--- config.mk ---
export PLATFORM = asap7
export DESIGN_NAME = store_buffer
export DESIGN_NICKNAME = d
export VERILOG_FILES = /design/src/rtl/store_buffer.sv
export SDC_FILE = /design/constraint.sdc
export NUM_CORES = 1
export LEC_CHECK = 0
export ABC_AREA = 1
export BUFFER_PORTS_ARGS = -buffer_cell BUFx4_ASAP7_75t_R
export CAP_MARGIN = 20
export CORE_ASPECT_RATIO = 0.75
export CORE_MARGIN = 2
export CORE_UTILIZATION = 55
export CORNER = TC
export DETAILED_ROUTE_END_ITERATION = 10
export PLACE_DENSITY = 0.75
export SLEW_MARGIN = 0
export SYNTH_ARGS = -nofsm -noshare
export SYNTH_HDL_FRONTEND = slang
export SYNTH_SLANG_ARGS = --single-unit
--- constraint.sdc ---
# times in ps, capacitances in fF
create_clock -name clk -period 560 [get_ports clk]
set_clock_uncertainty 5 [all_clocks]
set_input_delay 28 -clock clk [delete_from_list [all_inputs] [get_ports clk]]
set_output_delay 28 -clock clk [all_outputs]
set_load 0.5 [all_outputs]
--- src/rtl/store_buffer.sv ---
// Store buffer between the MEM stage and dmemory: FIFO of pending stores drained one per cycle,
// with youngest-entry load forwarding and a two-cycle registered-address miss path.
module store_buffer #(
   parameter int DEPTH = 4,
   parameter int AW    = 16,
   parameter int DW    = 16
) (
   input  logic          clk,
   input  logic          rst,
   input  logic          req_st,
   input  logic          req_ld,
   input  logic [AW-1:0] req_addr,
   input  logic [DW-1:0] req_wdata,
   input  logic          drain_hold,
   output logic          stall,
   output logic          ld_valid,
   output logic [DW-1:0] ld_data,
   output logic          buf_empty,
   output logic          mem_write,
   output logic          mem_read,
   output logic [AW-1:0] mem_addr,
   output logic [DW-1:0] mem_wdata,
   input  logic [DW-1:0] mem_rdata
);

   localparam int PW = $clog2(DEPTH);
   localparam int CW = PW + 1;

   typedef enum logic [0:0] {
      IDLE    = 1'b0,
      LD_WAIT = 1'b1
   } state_t;

   state_t          state_r;
   logic [AW-1:0]   addr_r [DEPTH];
   logic [DW-1:0]   data_r [DEPTH];
   logic [PW-1:0]   head_r;
   logic [PW-1:0]   tail_r;
   logic [CW-1:0]   count_r;
   logic [AW-1:0]   ld_addr_r;

   logic            full_s;
   logic            st_acc_s;
   logic            ld_req_s;
   logic            hit_s;
   logic [DW-1:0]   fwd_s;
   logic [PW-1:0]   idx_s;
   logic            miss_s;
   logic            drain_s;

   assign full_s    = (count_r == CW'(DEPTH));
   assign st_acc_s  = req_st & ~full_s & (state_r == IDLE);
   assign ld_req_s  = req_ld & ~req_st & (state_r == IDLE);
   assign miss_s    = ld_req_s & ~hit_s;
   assign drain_s   = (count_r != {CW{1'b0}}) & ~drain_hold & ~miss_s;
   assign buf_empty = (count_r == {CW{1'b0}});

   // Forwarding search: walk oldest to youngest so the last match is the youngest entry.
   always_comb begin
      hit_s = 1'b0;
      fwd_s = {DW{1'b0}};
      idx_s = {PW{1'b0}};
      for (int i = 0; i < DEPTH; i++) begin
         idx_s = head_r + PW'(i);
         if ((CW'(i) < count_r) && (addr_r[idx_s] == req_addr)) begin
            hit_s = 1'b1;
            fwd_s = data_r[idx_s];
         end else begin
            hit_s = hit_s;
         end
      end
   end

   // Port drive: a miss-load address cycle owns the address bus, otherwise the head entry drains.
   always_comb begin
      stall     = 1'b0;
      mem_write = 1'b0;
      mem_read  = 1'b0;
      mem_addr  = {AW{1'b0}};
      mem_wdata = {DW{1'b0}};
      if (!rst) begin
         stall = 1'b0;
      end else begin
         stall     = (req_st & full_s) | (state_r == LD_WAIT);
         mem_write = drain_s;
         mem_read  = miss_s | (state_r == LD_WAIT);
         mem_wdata = drain_s ? data_r[head_r] : {DW{1'b0}};
         if (miss_s) begin
            mem_addr = req_addr;
         end else if (drain_s) begin
            mem_addr = addr_r[head_r];
         end else if (state_r == LD_WAIT) begin
            mem_addr = ld_addr_r;
         end else begin
            mem_addr = {AW{1'b0}};
         end
      end
   end

   // Store queue storage and pointers.
   always_ff @(posedge clk or negedge rst) begin
      if (!rst) begin
         head_r  <= {PW{1'b0}};
         tail_r  <= {PW{1'b0}};
         count_r <= {CW{1'b0}};
         for (int i = 0; i < DEPTH; i++) begin
            addr_r[i] <= {AW{1'b0}};
            data_r[i] <= {DW{1'b0}};
         end
      end else begin
         if (st_acc_s) begin
            addr_r[tail_r] <= req_addr;
            data_r[tail_r] <= req_wdata;
            tail_r         <= tail_r + PW'(1);
         end
         if (drain_s) begin
            head_r <= head_r + PW'(1);
         end
         count_r <= count_r + CW'(st_acc_s) - CW'(drain_s);
      end
   end

   // Load FSM: forwarded hits complete in one cycle, misses wait one cycle for dmemory data.
   always_ff @(posedge clk or negedge rst) begin
      if (!rst) begin
         state_r   <= IDLE;
         ld_addr_r <= {AW{1'b0}};
         ld_valid  <= 1'b0;
         ld_data   <= {DW{1'b0}};
      end else begin
         case (state_r)
            IDLE: begin
               if (miss_s) begin
                  state_r   <= LD_WAIT;
                  ld_addr_r <= req_addr;
                  ld_valid  <= 1'b0;
               end else if (ld_req_s) begin
                  ld_valid <= 1'b1;
                  ld_data  <= fwd_s;
               end else begin
                  ld_valid <= 1'b0;
               end
            end
            LD_WAIT: begin
               state_r  <= IDLE;
               ld_valid <= 1'b1;
               ld_data  <= mem_rdata;
            end
            default: begin
               state_r  <= IDLE;
               ld_valid <= 1'b0;
            end
         endcase
      end
   end

endmodule

Yosys cells after proc, flatten, opt, wreduce, memory -nomap -nowiden
Cells that the tools add are included.

storage, ports and cells
  bits of input ports = 53
  output and inout bits = 53
  logic and storage cells = 121
  bits in registers = 169

operators by class
  reduce and logical (&&, ||, !) cells = 9
  add/subtract/negate cells = 6
  magnitude comparators = 10
  muxes and demuxes = 53
  equal/unequal tests = 7
  bitwise gates (word level) = 21

operators by type and width
  cell                 number
  $mux 16              29
  $bmux 16 s2          8
  $bwmux 64            2
  $eq 16x16->1         4
  $demux 16 s2         1
  $pmux 16 s2          1
  $ge 3x3->1 const B   5
  $not 2->3            5
  $mux 1               10
  $and 1x1->1          8
  $lt 1x3->1 const A   2
  $lt 2x3->1 const A   2
  $not 1->1            6
  $logic_and 1x1->1    5
  $add 2x1->2 const B  2
  $add 2x2->2 const B  2
  $ne 2x2->1 const B   2
  $pmux 1 s2           2
  $reduce_and 2->1     2
  $add 3x1->3          1
  $eq 3x3->1 const B   1
  $logic_not 3->1      1
  $lt 3x1->1 const B   1
  $reduce_bool 3->1    1
  other kinds (2)      3

Depth between registers and ports, before layout
Gate-level depths: netlist of run 1.

  depth in word-level cells = 17
  mapped depth = 19
  gate-level depth less buffers = 17

Worst setup path after synthesis of run 1
Ideal clock, no wire load.

  kind = register to register
  start point = reg head_r[0]
  end point = reg count_r[1]
  stages on the path, launching flop included = 19
  data required time = 532.2 ps
  path buffers = 3
  library setup time = 22.8 ps
  arrival = 449.9 ps
  clock period less this slack = 477.7 ps
  setup slack = 82.3 ps
  path through = DFFASRHQNx1 BUFx6f BUFx6f BUFx4f NOR2x1 NOR2x1 NAND2x1 AOI21x1 NOR2x1 INVx1 NOR3x1 NAND3x1 OAI21x1 NOR2x2 AOI21x1 NOR2x1 OA21x2 FAx1 INVx1

between the ends
  longest elaborated chain between the ends = 15
  elaborated cells between the ends (all ways) = 36
  classes of those cells = add/sub: 4; eq/ne: 4; mux: 16; bitwise: 8; reduce/logical: 4

ends and longest elaborated chain
  item                                                                   RTL line  RTL
  start: declaration                                                     37        logic [PW-1:0] head_r;
  start signal: assignment                                               103       head_r <= {PW{1'b0}};
  start signal: assignment                                               117       head_r <= head_r + PW'(1);
  $add 2x1->2 / $not 2->3 (equally long branches)                        64, 65
  $not 2->3 (implied by the code) / $bmux 16 s2 (equally long branches)  65        if ((CW'(i) < count_r) && (addr_r[idx_s] == req_addr)) begin
  $bmux 16 s2 / $mux 16 (equally long branches)                          65
  $mux 16 (implied by the code)                                          65
  $mux 16 (implied by the code) / $eq 16x16->1 (equally long branches)   65
  $eq 16x16->1 / $logic_and 1x1->1 (equally long branches)               65
  $logic_and 1x1->1 / $mux 1 (equally long branches)                     65
  $mux 1 (2 in a row)                                                    65
  $mux 1 *                                                               65
  $not 1->1 *                                                            54        assign miss_s = ld_req_s & ~hit_s;
  $and 1x1->1 *                                                          54
  $not 1->1 *                                                            55        assign drain_s = (count_r != {CW{1'b0}}) & ~drain_hold & ~miss_s;
  $and 1x1->1 *                                                          55
  $sub 3x1->3 *                                                          119       count_r <= count_r + CW'(st_acc_s) - CW'(drain_s);
  end signal: assignment                                                 105       count_r <= {CW{1'b0}};
  end signal: assignment                                                 119
  end: declaration                                                       39        logic [CW-1:0] count_r;

Mark *: on every way between the ends. The rest lies on a longest branch, timed or not. The select of a mux whose other input is x is not followed.
A chain may end at the register's enable or synchronous reset.

Final worst setup path of run 1
  start point = reg head_r[0]
  end point = out mem_addr[8]

between the ends
  longest elaborated chain between the ends = 17
  elaborated cells between the ends (all ways) = 38
  classes of those cells = add/sub: 3; eq/ne: 4; mux: 19; bitwise: 8; reduce/logical: 4

ends and longest elaborated chain
  item                                                                   RTL line    RTL
  $add 2x1->2 / $not 2->3 (equally long branches)                        64, 65, 91
  $not 2->3 (implied by the code) / $bmux 16 s2 (equally long branches)  65, 91
  $bmux 16 s2 / $mux 16 (equally long branches)                          65, 91
  $mux 16, on equally long branches                                      65, 91
  $mux 16 (implied by the code) / $eq 16x16->1 (equally long branches)   65
  $eq 16x16->1 / $logic_and 1x1->1 (equally long branches)               65
  $logic_and 1x1->1 / $mux 1 (equally long branches)                     65
  $mux 1 (3 in a row)                                                    65
  $not 1->1                                                              54
  $and 1x1->1                                                            54
  $not 1->1                                                              55
  $and 1x1->1                                                            55
  $mux 16                                                                90          end else if (drain_s) begin
  $mux 16 *                                                              88          if (miss_s) begin
  $mux 16 *                                                              81          if (!rst) begin
  end: declaration                                                       21          output logic [AW-1:0] mem_addr,

Marked as above.

==> results of run 1 <==
==> synthesized netlist by cell type (all sizes together) <==
| library cell | n |
|---|---|
| AND2 | 176 |
| AND3 | 47 |
| AO21 | 277 |
| AO32 | 1 |
| AOI21 | 222 |
| AOI211 | 2 |
| BUF | 139 |
| DFFASRHQN | 169 |
| FA | 1 |
| INV | 123 |
| NAND2 | 232 |
| NAND3 | 22 |
| NOR2 | 330 |
| NOR3 | 11 |
| OA21 | 25 |
| OA211 | 1 |
| OAI21 | 118 |
| OAI22 | 1 |
| OR2 | 27 |
| OR3 | 1 |
| OR4 | 1 |
| TIEHI | 1 |
| XNOR2 | 1 |
| XOR2 | 31 |
==> repair_timing <==
action | CTS | global route
setup buffers | 27 | 6
pin swaps | 32 | 12
setup endpoints to repair | 33 | 36
hold endpoints to repair | 201 | 0
hold buffers | 103 | 0
cloned | 18 | 0
==> logic make-up after synthesis <==
logic type / synth area share
and+or+nand+nor: 0.334
AOI/OAI and AO/OA: 0.291
buffers and inverters: 0.0748
DFF: 0.277
xor gates and xnor gates: 0.0223
adders and majority gates: 0.000884
other: 0.000189
==> layer usage <==
layer	wire (um)	part of all wire
M7	0	0
M6	0	0
M5	106	0.017
M4	1070	0.18
M3	2680	0.44
M2	2250	0.37
==> flip-flops by register name, indices dropped and copies added, names as in the netlist <==
name       count
tail_r         2
head_r         2
count_r        3
state_r        1
addr_r        64
ld_valid       1
data_r        64
ld_data       16
ld_addr_r     16
==> cell type report <==
type,count,area share
clock buffer,21,0.0223
clock inverter,11,0.00526
inverter,123,0.0205
multi-input combinational,1527,0.558
sequential,169,0.236
tap,130,0.0140
tie,169,0.0272
timing repair buffer,308,0.117
==> worst max-delay path: cells and delay by family, from the launching register on <==
kind,cells,cell delay (ps)
compound gates,2,54
buf+inv,4,121
flops,1,70
simple gates,10,216
==> final timing paths <==
kind,to,cells after the start
min in group asynchronous,ld_data[6]$_DFFE_PN0P_,3
max in group asynchronous,addr_r[28]$_DFFE_PN0P_,3
setup / recovery,mem_addr[8],16
hold reg to reg,ld_addr_r[13]$_DFFE_PN0P_,2
setup reg to reg,count_r[2]$_DFF_PN0_,19
hold / removal,addr_r[48]$_DFFE_PN0P_,3
==> through the flow <==
stage,total power [uW],instances
floorplan,3240,2127
global placement,3490,2272
detailed placement,3520,2272
CTS,4170,2452
global route,4350,2458
finish,4210,2458
==> where the power goes <==
part           total, uW  internal (uW)  switching (uW)
Combinational       3040           1350            1700
Sequential           760            567             193
Clock                406            239             167
==> results.md, run 1 <==
- Outcome: finished, violations left
- Failing checks: negative setup slack
- Pins Over Slew Limit: 0
- Std cell rows: 65
- Most common cell after layout, fill and taps aside: NOR2x1
- Pleak: 0.203 uW
- Share of cells above drive strength 1: 0.275
- Dpl ws: 20.4 ps
- HPWL Detailed: 4.20 mm
- Rel. slew slack: 0.289
- Die Y-Extent: 21.7 um
- Hold Slack: 5.90 ps
- DR iter-0 viols: 384
- Layout fillers: 2143
- Total die area: 602 sq um
- Finished Cell Area: 272 sq um
- CP Cell Sequence: BUFx6f > BUFx16f > NOR2x1 > NOR2x1 > NAND2x2 > AND3x1 > NOR2x1 > NOR3x1 > NAND3x1 > OAI21x1 > NOR2x2 > NAND2x2 > BUFx8 > NOR2x1 > OA21x2 > BUFx4
- Via count: 18530
- Total routed wirelength: 6.11 mm
- Post-synthesis cell type count: 33
- I/O Pins: 106
- Data arrival, critical path: 565 ps
- Final setup fails: 33
- Worst r2r src: head_r[0]$_DFFE_PN0P_
- Register area: 64.1 sq um
- Worst skew pair latency: 85 ps
- Nets: 2369
- Die width: 27.7 um
- First-pass GRT wire length: 9.29 mm
- Vias per cell: 7.54
- GRT Util Overall: 0.121
- Core box area: 414 sq um
- CP Launch Type: flip-flop
- CTS root buf: BUFx8
- CTS sink count: 169
- CP max-delay cell: DFFASRHQNx1
- HP Class: in2reg
- Critical path capture point type: output pin
- Highest clock rate: 1.67 GHz
- Synth warn: 1
- Final Hold Viols: 0
- Grt M2 use: 0.310
- Synthesized area: 231 sq um
- Layout area overhead: 17.6%
- DRC: 0
- DR WL/cell: 2.49 um
- Pin count of the biggest net entering global routing: 65
- Multi-input gate area: 151 sq um
- Dpl cell area: 247 sq um
- Leading area contributor after synthesis: DFFASRHQNx1
- Commonest cells after routing, fill and taps aside: NOR2x1 (312), AO21x1 (277), AOI21x1 (222), NAND2x1 (221), AND2x2 (175)
- Mapped Cells: 1959
- Clock transition at path regs: 15 ps
- Max-capacitance violation count: 0
- Yosys reg bits: 169
- PwrDens: 15500 nW/um^2
- Worst-Margin Slew: 228 ps
- Fin Setup TNS: -948 ps
- Dominant cells by area after synthesis: DFFASRHQNx1 (28%), NOR2x1 (12%), AOI21x1 (11%), AO21x1 (10%), NAND2x1 (8.7%)
- Routability cong.: 0.610
- Hold path startpoint: req_addr[0]
- DRT Pass-1 Iters: 4
- M3 Track Usage GR: 0.217
- Post-DRT Antenna Nets: 0
- VDD IR-drop max: 6.56 mV
- Area share of the largest cell type after synthesis: 0.277
- Starting Density: 0.558
- RSZ-0062 raised after global routing: yes
- Number of port buffers: 105
- Ant. Diodes: 0
- Vias in the first global route: 16292
- CTS max path bufs: 2
- Flop2flop setup slack: 10 ps
- Grt M4 use: 0.0502
- Max incr delay on CP: 70 ps
- Gr ovfl total: 0
- Setup crit start: head_r[0]$_DFFE_PN0P_
- H-tree Lvls: 4
- Tcrit/Tclk final: 1.07
- Setup CP Type: reg2out
- Min cycle time layout: 598 ps
- Largest fanout on the critical path: 26
- Setup WS post-layout: -38.4 ps
- Seq/Total Area, Yosys: 0.277
- CP Data Required Time: 527 ps
- CTS buffer count: 17
- Most used cell, CP: NOR2x1
- Avg Cell Area, Syn: 0.118 sq um
- CTS tree: done
- Post-layout util: 0.656
- Busiest layer in global routing: M2
No activity file was read; power rests on OpenSTA's default activity.
==> inputs of run 2 (changes only) <==
--- a/config.mk
+++ b/config.mk
@@ -14,6 +14,7 @@
 export CORNER = TC
 export DETAILED_ROUTE_END_ITERATION = 10
 export PLACE_DENSITY = 0.75
+export RECOVER_POWER = 25
 export SLEW_MARGIN = 0
 export SYNTH_ARGS = -nofsm -noshare
 export SYNTH_HDL_FRONTEND = slang
==> run 2 against run 1 <==
Compared with the run above: the flow still finishes with violations (negative setup slack); hold slack barely moved; clock power about the same; critical path depth did not move; sequential share of layout area barely moved; design area is essentially flat; routed wire length hardly changed; critical path type unchanged; largest cell class unchanged.
==> results.md, run 2 (same netlist as run 1, synthesis figures left out) <==
- I/O Pins: 106 (unchanged)
- Post-layout util: 0.655 (about the same)
- Top flop regs: addr_r: 64 flops, data_r: 64 flops
- Pins Over Slew Limit: 0 (unchanged)
- DR WL/cell: 2.49 um (about the same)
- Final Hold Viols: 0 (unchanged)
- Min cycle time layout: 598 ps (-0.000700 ps)
- CP Launch Type: flip-flop
- CTS tree: done
- Starting Density: 0.558 (unchanged)
- PwrDens: 15500 nW/um^2 (about the same)
- Vias in the first global route: 16292 (unchanged)
- Critical path capture point type: output pin
- Highest clock rate: 1.67 GHz (unchanged)
- Die Y-Extent: 21.7 um (unchanged)
- Number of port buffers: 105 (unchanged)
- Rel. slew slack: 0.146 (-0.143)
- Clock transition at path regs: 15 ps (about the same)
- CTS buffer count: 17 (unchanged)
- Flop2flop setup slack: 10 ps (about the same)
- RSZ-0062 raised after global routing: yes
- Most common cell after layout, fill and taps aside: NOR2x1
- Finished Cell Area: 271 sq um (about the same)
- Worst r2r src: head_r[0]$_DFFE_PN0P_
- HP Class: in2reg
- Data arrival, critical path: 565 ps (about the same)
- Worst skew pair latency: 85 ps (about the same)
- GRT Util Overall: 0.121 (unchanged)
- Dpl cell area: 247 sq um (unchanged)
- Pleak: 0.203 uW (-0.14%)
- Gr ovfl total: 0 (unchanged)
- Worst reg-to-reg path cell count: 19 (unchanged)
- H-tree Lvls: 4 (unchanged)
- CP Data Required Time: 527 ps (about the same)
- Inst Count DP: 2272 (unchanged)
- Post-DRT Antenna Nets: 0 (unchanged)
- Routability cong.: 0.610 (unchanged)
- WHS Path Cells: 3 (unchanged)
- Final setup fails: 33 (unchanged)
- Largest fanout on the critical path: 26 (unchanged)
- Failing checks: negative setup slack
- Vias per cell: 7.55 (+0.18%)
- Fin cells: 2458 (unchanged)
- FF-to-FF End: count_r[2]$_DFF_PN0_
- Max-capacitance violation count: 0 (unchanged)
- Std cell rows: 65 (unchanged)
- CTS max path bufs: 2 (unchanged)
- HPWL Detailed: 4.20 mm (unchanged)
- Via count: 18563 (+0.18%)
- Pin count of the biggest net entering global routing: 65 (unchanged)
- Die width: 27.7 um (unchanged)
- DRT Pass-1 Iters: 4 (unchanged)
- DRC: 0 (unchanged)
- CTS root buf: BUFx8
- Commonest cells after routing, fill and taps aside: NOR2x1 (312), AO21x1 (277), AOI21x1 (222), NAND2x1 (221), AND2x2 (175)
- Ant. Diodes: 0 (unchanged)
- First-pass GRT wire length: 9.29 mm (unchanged)
- Setup CP Type: reg2out
- Tcrit/Tclk final: 1.07 (about the same)
- Outcome: finished, violations left
- CTS sink count: 169 (unchanged)
- Share of cells above drive strength 1: 0.275 (unchanged)
- Nets: 2369 (unchanged)
- Worst-Margin Slew: 273 ps (+45.8 ps)
- Core box area: 414 sq um (unchanged)
- Total routed wirelength: 6.12 mm (about the same)
- Fin Setup TNS: -970 ps (-22.3 ps)
- Hold Path End: addr_r[48]$_DFFE_PN0P_
- Hold path startpoint: req_addr[0]
- DR iter-0 viols: 379 (-1.3%)
- Layout area overhead: 17.5% (about the same)
- VDD IR-drop max: 6.56 mV (about the same)
- Total die area: 602 sq um (unchanged)
- Setup WS post-layout: -38.3 ps (+0.000700 ps)
## run 2: changes by cell type in the layout (fill, tap and decap cells not counted)
cell   change
BUFx2      +3
BUFx8      -1
BUFx3      -1
BUFx5      -1
## run 2: worst max path at each step
stage | startpoint | to | depth (start not counted) | slack (ps)
finish | head_r[0]$_DFFE_PN0P_ | mem_addr[8] | 16 | -38
global route | head_r[0]$_DFFE_PN0P_ | mem_addr[8] | 17 | -52
CTS | head_r[0]$_DFFE_PN0P_ | mem_addr[3] | 17 | -30
detailed placement | head_r[1]$_DFFE_PN0P_ | ld_data[4]$_DFFE_PN0P_ | 16 | 20
global placement | head_r[0]$_DFFE_PN0P_ | ld_data[4]$_DFFE_PN0P_ | 19 | 30
floorplan | head_r[0]$_DFFE_PN0P_ | count_r[1]$_DFF_PN0_ | 18 | 82
## run 2: area by class of cell
cell class,instances,area (sq um)
multi-input cells,1527,151
fillers,2146,143
flip-flops and latches,169,64.1
repair buffers,308,31.7
tie cells,169,7.39
clock buffers,21,6.07
inverters,123,5.57
well taps,130,3.79
clock inverters,11,1.43
## run 2: timing repair
item                                   in CTS  in global routing
hold buffers                              103                  0
setup buffers                              27                  6
pin swaps                                  32                 12
setup endpoints to repair                  33                 36
endpoints found under the hold margin     201                  0
cloned                                     18                  0
## run 2: worst max-delay path, cell delays in order (launching register included)
cell and delay (ps):
DFFASRHQNx1 70, BUFx6f 34, BUFx16f 26, NOR2x1 20
NOR2x1 23, NAND2x2 17, AND3x1 29, NOR2x1 23
NOR3x1 22, NAND3x1 18, OAI21x1 25, NOR2x2 22
NAND2x2 28, BUFx8 36, NOR2x1 13, OA21x2 30
BUFx4 25
## run 2: power by group
part           internal [uW]  switching, uW
Clock                    239            167
Combinational           1350           1700
Sequential               567            193
Total                   2150           2060
## run 2: per-layer routing
metal / GRT usage / vias to the layer above / share of wire / wire length (um)
M7: 0 / - / 0 / 0
M6: 0 / 0 / 0 / 0
M5: 0.0192 / 0 / 0.017 / 106
M4: 0.0502 / 101 / 0.17 / 1070
M3: 0.217 / 1577 / 0.44 / 2680
M2: 0.310 / 9988 / 0.37 / 2260
M1: - / 6897 / - / -
## run 2: metrics by stage
stage	power, uW	hold slack [ps]	worst slack, ps
2_1_floorplan	3240	1.84	82.3
3_3_place_gp	3490	49.6	30.2
3_5_place_dp	3520	50.5	20.4
4_1_cts	4170	0.0433	-29.5
5_1_grt	4350	1.43	-52.4
6_report	4210	5.90	-38.3
